--- src/rtl/ml_layer_sequencer_if.sv ---
// Control, RAM-read and output-write bundle between the layer sequencer and the ML register block.
// Latency: none; wires only. RAM read data is expected one cycle after rd_en.
// Backpressure: none; the register block must accept every out_we and answer every rd_en.
interface ml_layer_sequencer_if #(
  parameter int pINPUTCNT   = 4,
  parameter int pOUTPUTCNT  = 4,
  parameter int pWEIGHTCNT  = 16,
  parameter int pDATA_WIDTH = 8
);
  localparam int W_AW = (pWEIGHTCNT > 1) ? $clog2(pWEIGHTCNT) : 1;
  localparam int I_AW = (pINPUTCNT  > 1) ? $clog2(pINPUTCNT)  : 1;
  localparam int O_AW = (pOUTPUTCNT > 1) ? $clog2(pOUTPUTCNT) : 1;

  // control / status
  logic start;
  logic abort;
  logic relu_en;
  logic busy;
  logic done;
  logic sat_flag;
  logic tio_trigger;

  // synchronous-read RAM port (shared strobe)
  logic                          rd_en;
  logic [W_AW-1:0]               w_addr;
  logic [I_AW-1:0]               in_addr;
  logic [O_AW-1:0]               b_addr;
  logic signed [pDATA_WIDTH-1:0] w_data;
  logic signed [pDATA_WIDTH-1:0] in_data;
  logic signed [pDATA_WIDTH-1:0] b_data;

  // output storage write port
  logic                          out_we;
  logic [O_AW-1:0]               out_addr;
  logic signed [pDATA_WIDTH-1:0] out_data;

  // sequencer side
  modport master (
    input  start, abort, relu_en, w_data, in_data, b_data,
    output busy, done, sat_flag, tio_trigger, rd_en, w_addr, in_addr, b_addr,
           out_we, out_addr, out_data
  );

  // register block side
  modport slave (
    output start, abort, relu_en, w_data, in_data, b_data,
    input  busy, done, sat_flag, tio_trigger, rd_en, w_addr, in_addr, b_addr,
           out_we, out_addr, out_data
  );
endinterface

--- src/rtl/ml_layer_sequencer.sv ---
// Sequences one fully-connected layer: out[j] = act(bias[j] + sum_i w[j*N+i]*in[i]), one MAC per cycle.
// Latency: neuron j written at T0+1+j*(N+2)+(N+1), done at T0+1+M*(N+2) after start is accepted at edge T0.
// Backpressure: none; RAMs answer one cycle after rd_en, output storage takes every out_we; abort stops at once.
module ml_layer_sequencer #(
  parameter int pINPUTCNT   = 4,
  parameter int pOUTPUTCNT  = 4,
  parameter int pWEIGHTCNT  = 16,
  parameter int pDATA_WIDTH = 8,
  parameter int pACC_WIDTH  = 24,
  parameter int pSHIFT      = 0
) (
  input logic               usb_clk,
  input logic               resetn,
  ml_layer_sequencer_if.master bus
);

  localparam int W_AW = (pWEIGHTCNT > 1) ? $clog2(pWEIGHTCNT) : 1;
  localparam int I_AW = (pINPUTCNT  > 1) ? $clog2(pINPUTCNT)  : 1;
  localparam int O_AW = (pOUTPUTCNT > 1) ? $clog2(pOUTPUTCNT) : 1;
  localparam int P_W  = 2 * pDATA_WIDTH;
  localparam int MAXI = (1 <<< (pDATA_WIDTH - 1)) - 1;
  localparam int MINI = -(1 <<< (pDATA_WIDTH - 1));

  typedef enum logic [2:0] {
    S_IDLE,
    S_ISSUE,
    S_DRAIN,
    S_WRITE,
    S_DONE
  } state_t;

  state_t r_state;
  state_t w_next;

  logic [I_AW-1:0] r_i;
  logic [O_AW-1:0] r_j;
  logic [W_AW-1:0] r_waddr;       // running j*N+i, avoids a multiplier
  logic            r_relu;
  logic            r_sat;
  logic            r_rd_d;        // read data is valid this cycle
  logic            r_first_d;     // ... and it is the first beat of a neuron
  logic signed [pACC_WIDTH-1:0] r_acc;

  logic w_accept;
  logic w_last_i;
  logic w_last_j;
  logic w_in_issue;
  logic w_in_write;
  logic w_busy;

  logic signed [P_W-1:0]         w_prod;
  logic signed [pACC_WIDTH-1:0]  w_prod_ext;
  logic signed [pACC_WIDTH-1:0]  w_bias_ext;
  logic signed [pACC_WIDTH-1:0]  w_sum;
  logic signed [pACC_WIDTH-1:0]  w_shifted;
  logic signed [pACC_WIDTH-1:0]  w_hi;
  logic signed [pACC_WIDTH-1:0]  w_lo;
  logic signed [pDATA_WIDTH-1:0] w_result;
  logic                          w_clamped;

  assign w_accept   = (r_state == S_IDLE) && bus.start && !bus.abort;
  assign w_last_i   = (r_i == I_AW'(pINPUTCNT - 1));
  assign w_last_j   = (r_j == O_AW'(pOUTPUTCNT - 1));
  assign w_in_issue = (r_state == S_ISSUE);
  assign w_in_write = (r_state == S_WRITE);
  assign w_busy     = (r_state == S_ISSUE) || (r_state == S_DRAIN) || (r_state == S_WRITE);

  // Full-precision product and sign-extended operands for the accumulator.
  assign w_prod     = P_W'(bus.w_data) * P_W'(bus.in_data);
  assign w_prod_ext = pACC_WIDTH'(w_prod);
  assign w_bias_ext = pACC_WIDTH'(bus.b_data);
  assign w_sum      = (r_first_d ? w_bias_ext : r_acc) + w_prod_ext;

  // Scale and clamp bounds; ReLU simply raises the lower bound to zero.
  assign w_shifted = r_acc >>> pSHIFT;
  assign w_hi      = pACC_WIDTH'(MAXI);
  assign w_lo      = r_relu ? '0 : pACC_WIDTH'(MINI);

  // Saturate the scaled accumulator into the output width and flag any change.
  always_comb begin
    w_result  = w_shifted[pDATA_WIDTH-1:0];
    w_clamped = 1'b0;
    if (w_shifted > w_hi) begin
      w_result  = pDATA_WIDTH'(MAXI);
      w_clamped = 1'b1;
    end else if (w_shifted < w_lo) begin
      w_result  = r_relu ? '0 : pDATA_WIDTH'(MINI);
      w_clamped = 1'b1;
    end
  end

  // State register.
  always_ff @(posedge usb_clk) begin
    if (!resetn) begin
      r_state <= S_IDLE;
    end else begin
      r_state <= w_next;
    end
  end

  // Next-state and Moore outputs; abort from any active state lands in IDLE next cycle.
  always_comb begin
    w_next          = r_state;
    bus.busy        = w_busy;
    bus.tio_trigger = w_busy;
    bus.sat_flag    = r_sat;
    bus.rd_en       = 1'b0;
    bus.w_addr      = '0;
    bus.in_addr     = '0;
    bus.b_addr      = '0;
    bus.out_we      = 1'b0;
    bus.out_addr    = '0;
    bus.out_data    = '0;
    bus.done        = 1'b0;
    case (r_state)
      S_IDLE: begin
        if (w_accept) w_next = S_ISSUE;
      end
      S_ISSUE: begin
        bus.rd_en   = 1'b1;
        bus.w_addr  = r_waddr;
        bus.in_addr = r_i;
        bus.b_addr  = r_j;
        if (bus.abort)     w_next = S_IDLE;
        else if (w_last_i) w_next = S_DRAIN;
      end
      S_DRAIN: begin
        w_next = bus.abort ? S_IDLE : S_WRITE;
      end
      S_WRITE: begin
        // gated by resetn so a reset landing on a write cycle never commits it
        bus.out_we   = resetn;
        bus.out_addr = r_j;
        bus.out_data = w_result;
        if (bus.abort)     w_next = S_IDLE;
        else if (w_last_j) w_next = S_DONE;
        else               w_next = S_ISSUE;
      end
      S_DONE: begin
        bus.done = resetn;
        w_next   = S_IDLE;
      end
      default: w_next = S_IDLE;
    endcase
  end

  // Counters, read pipeline, accumulator and sticky saturation flag.
  always_ff @(posedge usb_clk) begin
    if (!resetn) begin
      r_i       <= '0;
      r_j       <= '0;
      r_waddr   <= '0;
      r_relu    <= 1'b0;
      r_sat     <= 1'b0;
      r_rd_d    <= 1'b0;
      r_first_d <= 1'b0;
      r_acc     <= '0;
    end else begin
      // a read issued in the abort cycle is dropped so it cannot touch the accumulator
      r_rd_d    <= w_in_issue && !bus.abort;
      r_first_d <= w_in_issue && (r_i == '0);
      if (r_rd_d) begin
        r_acc <= w_sum;
      end
      if (w_accept) begin
        r_relu  <= bus.relu_en;
        r_sat   <= 1'b0;
        r_i     <= '0;
        r_j     <= '0;
        r_waddr <= '0;
      end
      if (w_in_issue) begin
        r_i     <= w_last_i ? '0 : r_i + 1'b1;
        r_waddr <= r_waddr + 1'b1;
      end
      if (w_in_write) begin
        if (w_clamped) r_sat <= 1'b1;
        if (!w_last_j) r_j <= r_j + 1'b1;
      end
    end
  end

endmodule

--- src/flat_wrapper.sv ---
// flat-port wrapper written by rule: the top's interface ports become plain ports
module ml_layer_sequencer_flat 
#(
  parameter int pINPUTCNT   = 4,
  parameter int pOUTPUTCNT  = 4,
  parameter int pWEIGHTCNT  = 16,
  parameter int pDATA_WIDTH = 8,
  parameter int pACC_WIDTH  = 24,
  parameter int pSHIFT      = 0
)
  (usb_clk, resetn, bus_start, bus_abort, bus_relu_en, bus_w_data, bus_in_data, bus_b_data, bus_busy, bus_done, bus_sat_flag, bus_tio_trigger, bus_rd_en, bus_w_addr, bus_in_addr, bus_b_addr, bus_out_we, bus_out_addr, bus_out_data);
  ml_layer_sequencer_if #(.pINPUTCNT(pINPUTCNT), .pOUTPUTCNT(pOUTPUTCNT), .pWEIGHTCNT(pWEIGHTCNT), .pDATA_WIDTH(pDATA_WIDTH)) bus_i ();
  input logic usb_clk;
  input logic resetn;
  input wire logic [$bits(bus_i.start)-1:0] bus_start;
  input wire logic [$bits(bus_i.abort)-1:0] bus_abort;
  input wire logic [$bits(bus_i.relu_en)-1:0] bus_relu_en;
  input wire logic [$bits(bus_i.w_data)-1:0] bus_w_data;
  input wire logic [$bits(bus_i.in_data)-1:0] bus_in_data;
  input wire logic [$bits(bus_i.b_data)-1:0] bus_b_data;
  output wire logic [$bits(bus_i.busy)-1:0] bus_busy;
  output wire logic [$bits(bus_i.done)-1:0] bus_done;
  output wire logic [$bits(bus_i.sat_flag)-1:0] bus_sat_flag;
  output wire logic [$bits(bus_i.tio_trigger)-1:0] bus_tio_trigger;
  output wire logic [$bits(bus_i.rd_en)-1:0] bus_rd_en;
  output wire logic [$bits(bus_i.w_addr)-1:0] bus_w_addr;
  output wire logic [$bits(bus_i.in_addr)-1:0] bus_in_addr;
  output wire logic [$bits(bus_i.b_addr)-1:0] bus_b_addr;
  output wire logic [$bits(bus_i.out_we)-1:0] bus_out_we;
  output wire logic [$bits(bus_i.out_addr)-1:0] bus_out_addr;
  output wire logic [$bits(bus_i.out_data)-1:0] bus_out_data;
  assign bus_i.start = bus_start;
  assign bus_i.abort = bus_abort;
  assign bus_i.relu_en = bus_relu_en;
  assign bus_i.w_data = bus_w_data;
  assign bus_i.in_data = bus_in_data;
  assign bus_i.b_data = bus_b_data;
  assign bus_busy = bus_i.busy;
  assign bus_done = bus_i.done;
  assign bus_sat_flag = bus_i.sat_flag;
  assign bus_tio_trigger = bus_i.tio_trigger;
  assign bus_rd_en = bus_i.rd_en;
  assign bus_w_addr = bus_i.w_addr;
  assign bus_in_addr = bus_i.in_addr;
  assign bus_b_addr = bus_i.b_addr;
  assign bus_out_we = bus_i.out_we;
  assign bus_out_addr = bus_i.out_addr;
  assign bus_out_data = bus_i.out_data;
  ml_layer_sequencer #(.pINPUTCNT(pINPUTCNT), .pOUTPUTCNT(pOUTPUTCNT), .pWEIGHTCNT(pWEIGHTCNT), .pDATA_WIDTH(pDATA_WIDTH), .pACC_WIDTH(pACC_WIDTH), .pSHIFT(pSHIFT)) u_core (.usb_clk(usb_clk), .resetn(resetn), .bus(bus_i));
endmodule
--- config.mk ---
export PLATFORM = ihp-sg13g2
export DESIGN_NAME = ml_layer_sequencer_flat
export DESIGN_NICKNAME = d
export VERILOG_FILES = /design/src/rtl/ml_layer_sequencer_if.sv /design/src/rtl/ml_layer_sequencer.sv /design/src/flat_wrapper.sv
export SDC_FILE = /design/constraint.sdc
export NUM_CORES = 1
export LEC_CHECK = 0
export BUFFER_PORTS_ARGS = -buffer_cell sg13g2_buf_2
export CAP_MARGIN = 10
export CORE_ASPECT_RATIO = 0.8
export CORE_MARGIN = 20
export CORE_UTILIZATION = 35
export DETAILED_ROUTE_END_ITERATION = 8
export SYNTH_ARGS = -nofsm -noshare
export SYNTH_HDL_FRONTEND = slang
export SYNTH_SLANG_ARGS = --single-unit
--- constraint.sdc ---
create_clock -name usb_clk -period 3.6 [get_ports usb_clk]
set_input_delay 0.36 -clock usb_clk [delete_from_list [all_inputs] [get_ports usb_clk]]
set_output_delay 0.36 -clock usb_clk [all_outputs]
set_load 0.005 [all_outputs]
Yosys cells after proc, flatten, opt, wreduce, memory -nomap -nowiden
Index checks and enable logic that the tools add are counted.
Operators by class
  add/sub/neg operators: 4
  multipliers: 1
  magnitude comparators: 2
  equality and inequality tests: 8
  muxes and demuxes: 33
  reductions and logical operators: 11
Operators by type and width (count)
  $mux W24: 2
  $mux W8: 4
  $add A24 B16 Y24: 1
  $gt A24 B8 Y1 const B: 1
  $lt A24 B24 Y1: 1
  $mux W2: 10
  $mul A8 B8 Y16: 1
  $mux W3: 5
  $mux W4: 3
  $pmux W3 S4: 1
  $mux W1: 8
  $eq A3 B2 Y1 const B: 2
  $add A2 B1 Y2 const B: 2
  $add A4 B1 Y4 const B: 1
  $eq A2 B2 Y1 const B: 2
  $logic_and A1 B1 Y1: 4
  $eq A3 B1 Y1 const B: 1
  $eq A3 B3 Y1 const B: 1
  $logic_not A3 Y1: 1
  $ne A3 B2 Y1 const B: 1
  $logic_not A2 Y1: 1
  $logic_or A1 B1 Y1: 2
  $ne A2 B1 Y1 const B: 1
  $reduce_and A2 Y1: 1
  other kinds (2): 2
Storage, ports and cells
  bits in registers: 39
  input port bits: 29
  output and inout bits: 24
  word-level logic and storage cells: 68

Depth between registers and ports, before layout
Gate-level depths: netlist (run 1).
  depth in word-level cells: 6
  gate-level depth with buffers: 24
  depth with buffers taken out: 18

Worst setup path before layout (run 1)
OpenSTA, ideal clock, no wires.
  kind: input port to flip-flop
  start point: input bus_in_data[2]
  end point: register u_core.r_acc[23]
  library setup time: 0.124 ns
  arrival time: 2.960 ns
  slack: 0.515 ns
  stages on the path: 21
  buffers on the path: 3
  cell sequence: buf_16 > o21ai_1 > a21o_1 > buf_2 > xnor2_1 > xor2_1 > nor3_1 > o21ai_1 > nand4_1 > xnor2_1 > xnor2_1 > o21ai_1 > a221oi_1 > a221oi_1 > o21ai_1 > o21ai_1 > buf_4 > a21o_2 > a21o_2 > mux2_1 > a21oi_2
Between the ends
  word-level cells in the longest chain between the ends: 2
RTL lines
  start, declared: RTL line flat_wrapper.sv:19  | input wire logic [$bits(bus_i.in_data)-1:0] bus_in_data;
  $mul A8 B8 Y16: RTL line ml_layer_sequencer.sv:69  | assign w_prod = P_W'(bus.w_data) * P_W'(bus.in_data);
  $add A24 B16 Y24: RTL line ml_layer_sequencer.sv:72  | assign w_sum = (r_first_d ? w_bias_ext : r_acc) + w_prod_ext;
  end signal, assigned: RTL line ml_layer_sequencer.sv:163  | r_acc <= w_sum;
  end, declared: RTL line ml_layer_sequencer.sv:42  | logic signed [pACC_WIDTH-1:0] r_acc;
No other way between the ends.
A chain may end at the register's enable or synchronous reset.

Worst setup path after layout (run 1)
  start point: input bus_w_data[7]
  end point: register u_core.r_acc[16]
Between the ends
  word-level cells in the longest chain between the ends: 2
RTL lines
  start, declared: RTL line flat_wrapper.sv:18  | input wire logic [$bits(bus_i.w_data)-1:0] bus_w_data;
  $mul A8 B8 Y16: RTL line ml_layer_sequencer.sv:69
  $add A24 B16 Y24: RTL line ml_layer_sequencer.sv:72
No other way between the ends.

==> results of run 1 <==
worst min-delay path, delay by kind of cell (launching register included):
family             cells  cell delay, ps
DFF                    1             190
AOI/OAI and AO/OA      1              80
and+or+nand+nor        1              30
placed cells by master, fill, tap and decap left out, drive strengths merged:
cell type  synthesis  layout
a21o              43      43
a21oi            104     104
a221oi            20      20
a22oi             32      32
and2              55      55
and3               9       9
and4               6       6
buf              102     169
dfrbpq            39      39
inv               51      52
mux2              30      30
nand2            132     132
nand2b            40      40
nand3             47      47
nand3b            13      13
nand4             23      23
nor2             110     110
nor2b             20      20
nor3              23      23
nor4              18      18
o21ai            138     138
or2               16      16
or3                6       6
or4                3       3
tiehi              1      39
xnor2            125     125
xor2              51      51
sequential cells by signal, indices dropped and copies added, names as in the netlist:
signal / cells
u_core.r_i: 2
u_core.r_waddr: 4
u_core.r_first_d: 1
u_core.bus.sat_flag: 1
u_core.r_relu: 1
u_core.r_acc: 24
u_core.r_rd_d: 1
u_core.r_state: 3
u_core.r_j: 2
cells in the mapped netlist, types with 20 or more instances:
library cell  count  share of area, %
o21ai_1         138               8.6
xnor2_1         125                13
nand2_1         123               6.2
nor2_1          109               5.5
a21oi_1         103               6.5
and2_1           55               3.4
xor2_1           51               5.1
buf_1            50               2.5
inv_1            50               1.9
nand3_1          47               2.9
nand2b_1         40               2.5
a21o_1           39               3.4
dfrbpq_1         39                13
a22oi_1          32               2.4
mux2_1           29               3.6
buf_2            23               1.4
nand4_1          23               1.7
a221oi_1         20               2.0
nor2b_1          20               1.3
nor3_1           20               1.3
report_power, final:
part / internal (mW) / switching (mW)
logic: 0.678 / 0.932
clock network: 0.184 / 0.108
registers: 0.613 / 0.0142
stage by stage:
stage,setup TNS (ps),setup WS (ps)
6_report,0,226
5_1_grt,-16.7,-7.89
4_1_cts,0,186
3_5_place_dp,0,91.2
3_3_place_gp,0,106
2_1_floorplan,0,515
timing repair:
action	in CTS	in global routing
hold endpoints to repair	0	0
setup buffers	0	6
gates resized for setup	0	4
endpoints found under the setup margin	0	8
path summary, 6_finish.rpt:
| path | start | endpoint | slack (ps) | cells after the start |
|---|---|---|---|---|
| max | bus_w_data[7] | u_core.r_acc[16]$_SDFFE_PN0P_ | 230 | 21 |
| min | u_core.r_waddr[0]$_SDFFE_PN0P_ | u_core.r_waddr[0]$_SDFFE_PN0P_ | 330 | 2 |
| max reg2reg | u_core.r_first_d$_SDFF_PN0_ | u_core.r_acc[16]$_SDFFE_PN0P_ | 300 | 20 |
| min reg2reg | u_core.r_waddr[0]$_SDFFE_PN0P_ | u_core.r_waddr[0]$_SDFFE_PN0P_ | 330 | 2 |
kinds of logic (layout without fill, tap and decap cells):
kind of cell | after synthesis | in the layout | synth area share (%)
AND/OR/NAND/NOR | 521 | 521 | 31.7
AO/OA/AOI/OAI | 337 | 337 | 23.4
XOR/XNOR | 176 | 176 | 17.7
buffers and inverters | 153 | 221 | 10.2
flip-flops | 39 | 39 | 13.2
multiplexers | 30 | 30 | 3.77
other | 1 | 39 | 0.0501
layer usage:
metal | wire, um | vias to the layer above
Metal5 | 0 | -
Metal4 | 844 | 0
Metal3 | 12900 | 185
Metal2 | 15500 | 3708
Metal1 | - | 4486
area by class of cell:
cell class	instances	area [sq um]	share of cell area (%)
Tie cell	39	283	1.87
Inverter	51	279	1.85
Clock buffer	9	212	1.41
Clock inverter	1	5.44	0.0360
Sequential cell	39	1910	12.7
Multi-Input combinational cell	1064	11100	73.4
Timing Repair Buffer	160	1320	8.75
==> results_tabular.tex, run 1 <==
\begin{tabular}{lr}
\hline
Metric & Value \\
\hline
\multicolumn{2}{l}{\textbf{Final layout}} \\
\# fillers & 2703 \\
Diodes inserted & 0 \\
Synth-to-Final Area Change & 4.31\% \\
Count of placed standard cells in the final layout, fillers left out & 1363 \\
Fin util & 37.4\% \\
Count of nets after finishing & 1393 \\
Fraction of layout instances using a drive strength above 1 & 7.41\% \\
Final std cell area, no fill & 15100 sq um \\
\multicolumn{2}{l}{\textbf{Timing}} \\
Final period demand of the worst path & 3370 ps \\
Fraction of the cycle the final worst path needs & 93.7\% \\
Slew @ Worst Pin & 405 ps \\
Number of setup violations in the final report & 0 \\
Post-route worst hold slack & 332 ps \\
Worst clock skew & 3.43 ps \\
Final count of pins violating max slew & 0 \\
Pins over their fanout limit & 0 \\
Count of endpoints failing hold in the final timing report & 0 \\
Max-slew headroom at the worst pin & 83.8\% \\
Max frequency & 296 MHz \\
\multicolumn{2}{l}{\textbf{Floorplan}} \\
Cell Rows & 47 \\
Io pins & 53 \\
Effective utilization at floorplan & 35.9\% \\
Num tapcells & 0 \\
Die outline height & 222 um \\
Width of the die & 267 um \\
Area of the placeable core & 40300 sq um \\
Die footprint & 59300 sq um \\
\multicolumn{2}{l}{\textbf{Run status}} \\
Result of the run & complete, no violations \\
\multicolumn{2}{l}{\textbf{Worst setup path}} \\
Kind of critical path & input pin to flop \\
Standard cell with the maximum stage delay on the critical path & a221oi\_1 \\
Crit path largest cell delay & 280 ps \\
Worst path cell trace & buf\_2 > buf\_1 > a22oi\_1 > o21ai\_1 > xor2\_1 > xnor2\_1 > nand3\_1 > a221oi\_1 > nor4\_1 > xnor2\_1 > xor2\_1 > o21ai\_1 > a221oi\_1 > a221oi\_1 > buf\_1 > o21ai\_1 > nand3\_1 > a21oi\_1 > xnor2\_1 > nor2\_1 > nor3\_1 \\
Highest net fanout along the worst path & 7 \\
Critical path endpoint category & flop \\
Critical path required time & 3630 ps \\
Family of cells with the greatest summed delay on the critical path & compound AO/OA/AOI/OAI gates \\
Crit path buf inv count & 3 \\
CP startpoint kind & input pin \\
Arrival time worst endpoint & 3410 ps \\
\multicolumn{2}{l}{\textbf{Placed design}} \\
Routability-driven placement congestion ratio & 0.503 \\
Detail Placement HPWL & 24600 um \\
Number of buffers inserted by port buffering & 52 \\
Placed cell areas & 14800 sq um \\
Number of cells after detailed placement & 1347 \\
\multicolumn{2}{l}{\textbf{GRT}} \\
Largest net degree at the start of global routing & 9 \\
Number of antenna violations at the first check in global routing & 0 \\
Combined global-route utilization of all metal layers & 6.38\% \\
First-pass GRT wire length & 47700 um \\
Layer with the highest usage after global routing & Metal2 \\
Metal4 track demand over resource in global routing & 0.0373\% \\
Vias in the first global route & 8075 \\
Metal3 usage in global routing & 10.3\% \\
Remaining Overflow, GRT & 0 \\
GR Metal2 Demand/Resource & 15.9\% \\
\multicolumn{2}{l}{\textbf{Pwr}} \\
Power after layout & 2.53 mW \\
Highest ir drop seen on vdd & 5.92 mV \\
PD cells & 168 nW/um\^{}2 \\
P\_leak & 1620 nW \\
\multicolumn{2}{l}{\textbf{Routing}} \\
Count of vias placed by the detailed router & 8379 \\
Number of DRC markers after the initial detailed-route iteration & 468 \\
Average wire per standard cell & 21.4 um \\
Remaining routing DRC violations & 0 \\
Pre-antenna DRT Iters & 5 \\
Aggregate routed wire length & 29200 um \\
Number of vias per cell after detailed routing & 6.15 \\
Final ANT Viol Nets & 0 \\
\multicolumn{2}{l}{\textbf{Synth}} \\
Seq/Total Area, Yosys & 13.2\% \\
Mean instance size in the synthesized netlist & 11.5 sq um \\
Count of yosys warnings during synthesis & 1 \\
Register bit count reported by yosys & 39 \\
Primary FF master, synth & dfrbpq\_1 \\
Cell count after synthesis & 1257 \\
Yosys cell types & 39 \\
Cell Area, Synth & 14500 sq um \\
\multicolumn{2}{l}{\textbf{Clock tree}} \\
Worst-Skew Late Latency & 170 ps \\
Max Buffers Root-to-Sink & 2 \\
Clock tree from TritonCTS & done \\
\# clock sinks & 39 \\
Clock H-tree levels & 3 \\
TritonCTS buffer count & 9 \\
Root Driver & buf\_8 \\
Clk pin slew, worst setup/hold paths & 30 ps \\
Post-CTS Hold Buffers & 0 \\
\multicolumn{2}{l}{\textbf{Run}} \\
Max-Cap Viols & 0 \\
\multicolumn{2}{l}{\textbf{Min path}} \\
Class of the tightest hold or removal check & flop to flop \\
\hline
\end{tabular}
No activity file was read; power rests on OpenSTA's default activity.
==> run 2, diff against run 1 <==
--- a/config.mk
+++ b/config.mk
@@ -7,10 +7,10 @@
 export LEC_CHECK = 0
 export BUFFER_PORTS_ARGS = -buffer_cell sg13g2_buf_2
 export CAP_MARGIN = 10
-export CORE_ASPECT_RATIO = 0.8
 export CORE_MARGIN = 20
 export CORE_UTILIZATION = 35
 export DETAILED_ROUTE_END_ITERATION = 8
+export GPL_ROUTABILITY_DRIVEN = 0
 export SYNTH_ARGS = -nofsm -noshare
 export SYNTH_HDL_FRONTEND = slang
 export SYNTH_SLANG_ARGS = --single-unit
==> results_tabular.tex, run 2 (synthesis gave the netlist of run 1 again) <==
\begin{tabular}{lr}
\hline
Metric & Value \\
\hline
\multicolumn{2}{l}{\textbf{Pwr}} \\
P\_leak & 1640 nW (was 1620 nW) \\
Portion of total power attributed to combinational logic & 63.9\% (was 63.6\%) \\
Highest ir drop seen on vdd & 3.13 mV (was 5.92 mV) \\
Fraction of power spent switching nets & 41.3\% (was 41.7\%) \\
Share of power burned in the clock network & 11.5\% (was 11.6\%) \\
PD cells & 170 nW/um\^{}2 (was 168 nW/um\^{}2) \\
Total internal power & 1.50 mW (was 1.48 mW) \\
Reported net switching power & 1.06 mW (was 1.05 mW) \\
Share of power burned in registers & 24.6\% (was 24.8\%) \\
\multicolumn{2}{l}{\textbf{Worst setup path}} \\
Worst path cell trace & buf\_2 > buf\_2 > nand4\_1 > a21oi\_1 > nand3\_1 > and4\_1 > nor4\_2 > xnor2\_1 > xnor2\_1 > nand2\_1 > a21o\_2 > a21oi\_1 > o21ai\_1 > a221oi\_1 > a21oi\_1 > o21ai\_1 > a21o\_2 > a21o\_2 > mux2\_1 > a21oi\_2 (was buf\_2 > buf\_1 > a22oi\_1 > o21ai\_1 > xor2\_1 > xnor2\_1 > nand3\_1 > a221oi\_1 > nor4\_1 > xnor2\_1 > xor2\_1 > o21ai\_1 > a221oi\_1 > a221oi\_1 > buf\_1 > o21ai\_1 > nand3\_1 > a21oi\_1 > xnor2\_1 > nor2\_1 > nor3\_1) \\
Family of cells with the greatest summed delay on the critical path & compound AO/OA/AOI/OAI gates (unchanged) \\
Highest net fanout along the worst path & 8 (was 7) \\
Critical path required time & 3640 ps (was 3630 ps) \\
Kind of critical path & input pin to flop (unchanged) \\
Arrival time worst endpoint & 3380 ps (was 3410 ps) \\
Crit path buf inv count & 2 (was 3) \\
Worst setup slack for register-to-register paths & 370 ps (was 300 ps) \\
Critical path endpoint category & flop (unchanged) \\
Crit path largest cell delay & 250 ps (was 280 ps) \\
CP startpoint kind & input pin (unchanged) \\
Standard cell with the maximum stage delay on the critical path & a221oi\_1 (unchanged) \\
\multicolumn{2}{l}{\textbf{Routing}} \\
Final ANT Viol Nets & 0 (unchanged) \\
Count of vias placed by the detailed router & 8452 (was 8379) \\
Number of DRC markers after the initial detailed-route iteration & 515 (was 468) \\
Average wire per standard cell & 21.2 um (was 21.4 um) \\
Aggregate routed wire length & 28900 um (was 29200 um) \\
Pre-antenna DRT Iters & 5 (unchanged) \\
Number of vias per cell after detailed routing & 6.19 (was 6.15) \\
Remaining routing DRC violations & 0 (unchanged) \\
\multicolumn{2}{l}{\textbf{GRT}} \\
Vias in the first global route & 7960 (was 8075) \\
Remaining Overflow, GRT & 0 (unchanged) \\
Metal4 track demand over resource in global routing & 0.0372\% (was 0.0373\%) \\
Largest net degree at the start of global routing & 9 (unchanged) \\
Number of antenna violations at the first check in global routing & 0 (unchanged) \\
GR Metal2 Demand/Resource & 17.2\% (was 15.9\%) \\
Layer with the highest usage after global routing & Metal2 (unchanged) \\
Metal3 usage in global routing & 9.19\% (was 10.3\%) \\
First-pass GRT wire length & 47400 um (was 47700 um) \\
Combined global-route utilization of all metal layers & 6.40\% (was 6.38\%) \\
\multicolumn{2}{l}{\textbf{Clock tree}} \\
\# clock sinks & 39 (unchanged) \\
Worst-Skew Late Latency & 170 ps (about the same) \\
Clock tree from TritonCTS & done (unchanged) \\
TritonCTS buffer count & 9 (unchanged) \\
Clock H-tree levels & 3 (unchanged) \\
Clk pin slew, worst setup/hold paths & 30 ps (about the same) \\
Max Buffers Root-to-Sink & 2 (unchanged) \\
Root Driver & buf\_8 (unchanged) \\
\multicolumn{2}{l}{\textbf{Final layout}} \\
Synth-to-Final Area Change & 4.20\% (was 4.31\%) \\
Most frequent cells in the layout & 138 x o21ai\_1, 125 x xnor2\_1, 123 x nand2\_1, 109 x nor2\_1, 103 x a21oi\_1 (unchanged) \\
Diodes inserted & 0 (unchanged) \\
Largest regs & u\_core.r\_acc (24), u\_core.r\_waddr (4), u\_core.r\_state (3) (unchanged) \\
Fraction of layout instances using a drive strength above 1 & 7.11\% (was 7.41\%) \\
Register with the most flip-flops & u\_core.r\_acc (unchanged) \\
Flip-flop count of the largest register after layout & 24 (unchanged) \\
Count of nets after finishing & 1395 (was 1393) \\
Most common library cell in the layout ignoring fill and taps & o21ai\_1 (unchanged) \\
\multicolumn{2}{l}{\textbf{Timing}} \\
Pins over their fanout limit & 0 (unchanged) \\
Fraction of the cycle the final worst path needs & 92.6\% (was 93.7\%) \\
Slew @ Worst Pin & 362 ps (was 405 ps) \\
Count of endpoints failing hold in the final timing report & 0 (unchanged) \\
Max-slew headroom at the worst pin & 85.6\% (was 83.8\%) \\
Unrepaired setup endpoints after global routing & false \\
Aggregate negative setup slack & 0 ps (unchanged) \\
Final count of pins violating max slew & 0 (unchanged) \\
Max frequency & 300 MHz (was 296 MHz) \\
Final period demand of the worst path & 3330 ps (was 3370 ps) \\
Number of setup violations in the final report & 0 (unchanged) \\
Worst clock skew & 5.27 ps (was 3.43 ps) \\
Post-layout worst setup margin & 268 ps (was 226 ps) \\
\multicolumn{2}{l}{\textbf{Run status}} \\
Result of the run & complete, no violations (unchanged) \\
\multicolumn{2}{l}{\textbf{Floorplan}} \\
Cell Rows & 53 (was 47) \\
Area of the placeable core & 40700 sq um (was 40300 sq um) \\
Num tapcells & 0 (unchanged) \\
Width of the die & 243 um (was 267 um) \\
Effective utilization at floorplan & 35.6\% (was 35.9\%) \\
Die outline height & 243 um (was 222 um) \\
Io pins & 53 (unchanged) \\
Die footprint & 59200 sq um (was 59300 sq um) \\
\multicolumn{2}{l}{\textbf{Placed design}} \\
Placement Setup Slack & 60.9 ps (was 91.2 ps) \\
Detail Placement HPWL & 24400 um (was 24600 um) \\
Number of buffers inserted by port buffering & 52 (unchanged) \\
\multicolumn{2}{l}{\textbf{Run}} \\
Max-Cap Viols & 0 (unchanged) \\
\multicolumn{2}{l}{\textbf{Min path}} \\
Class of the tightest hold or removal check & flop to flop (unchanged) \\
\hline
\end{tabular}
[run 2: cell count changes in the layout (fill, tap and decap cells not counted)]
cell,previous run,this run
nor4_2,2,1
buf_2,66,64
buf_8,11,10
buf_1,91,96
nor4_1,16,17
[run 2: final timing paths]
path         depth (start not counted)                          from                             to
min                                  2  u_core.r_acc[5]$_SDFFE_PN0P_   u_core.r_acc[5]$_SDFFE_PN0P_
max                                 20                bus_in_data[2]  u_core.r_acc[23]$_SDFFE_PN0P_
max reg2reg                         19   u_core.r_first_d$_SDFF_PN0_  u_core.r_acc[23]$_SDFFE_PN0P_
min reg2reg                          2  u_core.r_acc[5]$_SDFFE_PN0P_   u_core.r_acc[5]$_SDFFE_PN0P_
[run 2: what timing repair did]
item                                    in CTS  in global routing
endpoints found under the setup margin       0                  6
hold buffers                                 0                  0
gates resized for setup                      0                  1
setup buffers                                0                 10
[run 2: layer usage]
metal	routed length, um	part of all wire (%)	vias to the layer above
Metal2	16500	57	3760
Metal3	11400	39	191
Metal4	969	3.3	0
Metal1	-	-	4501
Metal5	0	0	-
[run 2: layout make-up]
class,count,area [sq um]
fillers,2759,25600
multi-input cells,1064,11100
flip-flops and latches,39,1910
repair buffers,162,1320
tie cells,39,283
inverters,51,279
clock buffers,9,212
clock inverters,1,5.44
[run 2: tightest hold or removal path, cell delays in order (launching register included)]
cell	delay [ps]
dfrbpq_1	190
o21ai_1	90
nor2_1	30
[run 2: power groups by stage]
stage                     registers [mW]  clock network, mW  logic, mW
after floorplan                    0.625                  0       1.34
after global placement             0.632                  0       1.56
after detailed placement           0.633                  0       1.59
after CTS                          0.628              0.302       1.59
after global routing               0.630              0.320       1.83
final                              0.628              0.295       1.64
[run 2: through the flow]
| step | cell area (sq um) | utilization (%) | std cells | hold slack (ps) | power [mW] |
|---|---|---|---|---|---|
| after floorplan | 14800 | - | 1295 | 299 | 1.97 |
| after global placement | 14800 | 36.4 | 1345 | 320 | 2.19 |
| after detailed placement | 14800 | 36.4 | 1345 | 324 | 2.22 |
| after CTS | 15000 | 36.9 | 1355 | 334 | 2.52 |
| after global routing | 15100 | 37.1 | 1365 | 355 | 2.78 |
| final | 15100 | 37.1 | 1365 | 332 | 2.56 |
==> run 3, diff against run 2 <==
--- a/config.mk
+++ b/config.mk
@@ -7,7 +7,7 @@
 export LEC_CHECK = 0
 export BUFFER_PORTS_ARGS = -buffer_cell sg13g2_buf_2
 export CAP_MARGIN = 10
-export CORE_MARGIN = 20
+export CORE_MARGIN = 30
 export CORE_UTILIZATION = 35
 export DETAILED_ROUTE_END_ITERATION = 8
 export GPL_ROUTABILITY_DRIVEN = 0
==> results_tabular.tex, run 3 (synthesis gave the netlist of run 1 again) <==
\begin{tabular}{lr}
\hline
Metric & Value \\
\hline
\multicolumn{2}{l}{\textbf{Run status}} \\
Result of the run & complete, no violations (unchanged) \\
\multicolumn{2}{l}{\textbf{Worst setup path}} \\
CP startpoint kind & input pin (unchanged) \\
Cell depth of the worst flop-to-flop path & 19 (unchanged) \\
Critical path required time & 3650 ps (was 3640 ps) \\
Reg-to-reg critical path startpoint & u\_core.r\_first\_d\$\_SDFF\_PN0\_ (unchanged) \\
Critical path endpoint category & flop (unchanged) \\
Arrival time worst endpoint & 3450 ps (was 3380 ps) \\
Worst setup slack for register-to-register paths & 310 ps (was 370 ps) \\
Highest net fanout along the worst path & 8 (unchanged) \\
Kind of critical path & input pin to flop (unchanged) \\
Reg-to-reg critical path endpoint & u\_core.r\_acc[23]\$\_SDFFE\_PN0P\_ (unchanged) \\
\multicolumn{2}{l}{\textbf{Clock tree}} \\
Worst-Skew Late Latency & 170 ps (about the same) \\
\# clock sinks & 39 (unchanged) \\
Root Driver & buf\_8 (unchanged) \\
TritonCTS buffer count & 9 (unchanged) \\
Max Buffers Root-to-Sink & 2 (unchanged) \\
Clock H-tree levels & 3 (unchanged) \\
Clock tree from TritonCTS & done (unchanged) \\
Post-CTS Hold Buffers & 0 (unchanged) \\
Clk pin slew, worst setup/hold paths & 30 ps (about the same) \\
\multicolumn{2}{l}{\textbf{Routing}} \\
Average wire per standard cell & 22.3 um (was 21.2 um) \\
DR WL Metal3 & 12100 um (was 11400 um) \\
Pre-antenna DRT Iters & 5 (unchanged) \\
Count of vias placed by the detailed router & 8540 (was 8452) \\
Metal2 layer wirelength in the final routing & 17600 um (was 16500 um) \\
Final ANT Viol Nets & 0 (unchanged) \\
Number of DRC markers after the initial detailed-route iteration & 493 (was 515) \\
Remaining routing DRC violations & 0 (unchanged) \\
Number of vias per cell after detailed routing & 6.20 (was 6.19) \\
Aggregate routed wire length & 30700 um (was 28900 um) \\
DR WL Metal4 & 991 um (was 969 um) \\
\multicolumn{2}{l}{\textbf{GRT}} \\
Vias in the first global route & 7980 (was 7960) \\
First-pass GRT wire length & 48700 um (was 47400 um) \\
Combined global-route utilization of all metal layers & 5.65\% (was 6.40\%) \\
Number of antenna violations at the first check in global routing & 0 (unchanged) \\
Largest net degree at the start of global routing & 9 (unchanged) \\
Remaining Overflow, GRT & 0 (unchanged) \\
\multicolumn{2}{l}{\textbf{Final layout}} \\
Diodes inserted & 0 (unchanged) \\
Count of placed standard cells in the final layout, fillers left out & 1377 (was 1365) \\
Flip-flop count of the largest register after layout & 24 (unchanged) \\
Fin util & 37.4\% (was 37.1\%) \\
Fraction of layout instances using a drive strength above 1 & 7.55\% (was 7.11\%) \\
Most frequent cells in the layout & 138 x o21ai\_1, 125 x xnor2\_1, 123 x nand2\_1, 108 x nor2\_1, 105 x buf\_1 (was 138 x o21ai\_1, 125 x xnor2\_1, 123 x nand2\_1, 109 x nor2\_1, 103 x a21oi\_1) \\
Most common library cell in the layout ignoring fill and taps & o21ai\_1 (unchanged) \\
Synth-to-Final Area Change & 5.05\% (was 4.20\%) \\
Final std cell area, no fill & 15200 sq um (was 15100 sq um) \\
Register with the most flip-flops & u\_core.r\_acc (unchanged) \\
Count of nets after finishing & 1407 (was 1395) \\
Largest regs & u\_core.r\_acc (24), u\_core.r\_waddr (4), u\_core.r\_state (3) (unchanged) \\
\multicolumn{2}{l}{\textbf{Timing}} \\
Final count of pins violating max slew & 0 (unchanged) \\
Number of setup violations in the final report & 0 (unchanged) \\
Pins over their fanout limit & 0 (unchanged) \\
Max frequency & 293 MHz (was 300 MHz) \\
Slew @ Worst Pin & 425 ps (was 362 ps) \\
Worst clock skew & 2.42 ps (was 5.27 ps) \\
Max-slew headroom at the worst pin & 83.0\% (was 85.6\%) \\
Final period demand of the worst path & 3410 ps (was 3330 ps) \\
Count of endpoints failing hold in the final timing report & 0 (unchanged) \\
Fraction of the cycle the final worst path needs & 94.7\% (was 92.6\%) \\
\multicolumn{2}{l}{\textbf{Run}} \\
Max-Cap Viols & 0 (unchanged) \\
\multicolumn{2}{l}{\textbf{Placed design}} \\
Placed cell areas & 14800 sq um (about the same) \\
Detail Placement HPWL & 25500 um (was 24400 um) \\
Number of cells after detailed placement & 1348 (was 1345) \\
Number of buffers inserted by port buffering & 52 (unchanged) \\
\multicolumn{2}{l}{\textbf{Floorplan}} \\
Cell Rows & 53 (unchanged) \\
Io pins & 53 (unchanged) \\
Effective utilization at floorplan & 35.6\% (unchanged) \\
Die footprint & 69400 sq um (was 59200 sq um) \\
Width of the die & 263 um (was 243 um) \\
Area of the placeable core & 40700 sq um (unchanged) \\
Num tapcells & 0 (unchanged) \\
Die outline height & 263 um (was 243 um) \\
\multicolumn{2}{l}{\textbf{Pwr}} \\
P\_leak & 1640 nW (about the same) \\
Power after layout & 2.62 mW (was 2.56 mW) \\
PD cells & 172 nW/um\^{}2 (was 170 nW/um\^{}2) \\
Highest ir drop seen on vdd & 4.13 mV (was 3.13 mV) \\
\multicolumn{2}{l}{\textbf{Min path}} \\
Critical hold path startpoint & u\_core.bus.sat\_flag\$\_SDFF\_PN0\_ (was u\_core.r\_acc[5]\$\_SDFFE\_PN0P\_) \\
Worst min-delay path endpoint & u\_core.bus.sat\_flag\$\_SDFF\_PN0\_ (was u\_core.r\_acc[5]\$\_SDFFE\_PN0P\_) \\
Number of instances on the worst hold path & 2 (unchanged) \\
Class of the tightest hold or removal check & flop to flop (unchanged) \\
\hline
\end{tabular}
-- run 3: worst max-delay path, cell delays in order --
cell      delay (ps)
buf_2            120
buf_8            100
nand2_1           80
o21ai_1          220
xor2_1           180
xnor2_1          210
nand3_1          180
a221oi_1         250
nor4_2           100
xnor2_1          170
xor2_1           150
o21ai_1           90
a221oi_1         100
a221oi_1         330
a21oi_1          170
o21ai_1          140
a21o_2           160
a21o_2           130
mux2_1           170
a21oi_2           50
-- run 3: cell type report --
type                            count  area (sq um)
Inverter                           51           279
Sequential cell                    39          1910
Clock inverter                      1          5.44
Clock buffer                        9           212
Tie cell                           39           283
Timing Repair Buffer              174          1420
Multi-Input combinational cell   1064         11100
Fill cell                        2724         25500
-- run 3: where the power goes --
group	internal (mW)	total, mW	switching, mW
Sequential	0.613	0.627	0.0142
Clock	0.184	0.300	0.114
Combinational	0.721	1.70	0.975
Total	1.52	2.62	1.10
-- run 3: how the worst max path moves through the flow --
stage	start	endpoint	slack, ps	depth (start not counted)
3_5_place_dp	bus_in_data[4]	u_core.r_acc[23]$_SDFFE_PN0P_	-40	20
4_1_cts	bus_in_data[4]	u_core.r_acc[23]$_SDFFE_PN0P_	140	20
2_1_floorplan	bus_in_data[2]	u_core.r_acc[23]$_SDFFE_PN0P_	520	21
6_report	bus_in_data[4]	u_core.r_acc[23]$_SDFFE_PN0P_	190	20
5_1_grt	u_core.r_first_d$_SDFF_PN0_	u_core.r_acc[23]$_SDFFE_PN0P_	-20	19
3_3_place_gp	bus_in_data[4]	u_core.r_acc[23]$_SDFFE_PN0P_	10	20
-- run 3: stage by stage --
| stage | setup TNS (ps) | hold WS (ps) | setup WS (ps) |
|---|---|---|---|
| CTS | 0 | 322 | 141 |
| floorplan | 0 | 299 | 515 |
| global placement | 0 | 315 | 13.1 |
| detailed placement | -50.5 | 314 | -39.2 |
| global route | -16.4 | 339 | -16.4 |
| finish | 0 | 319 | 191 |
-- run 3: routing by layer --
metal / share of wire (%) / global-route usage, % / up-vias
Metal2: 57 / 15.4 / 3839
Metal5: 0 / 0 / -
Metal4: 3.2 / 0.0312 / 0
Metal3: 39 / 7.96 / 180
Metal1: - / - / 4521
-- run 3: repair_timing --
action / in CTS / in global routing
endpoints found under the setup margin: 0 / 6
setup buffers: 0 / 19
resized for setup: 0 / 12
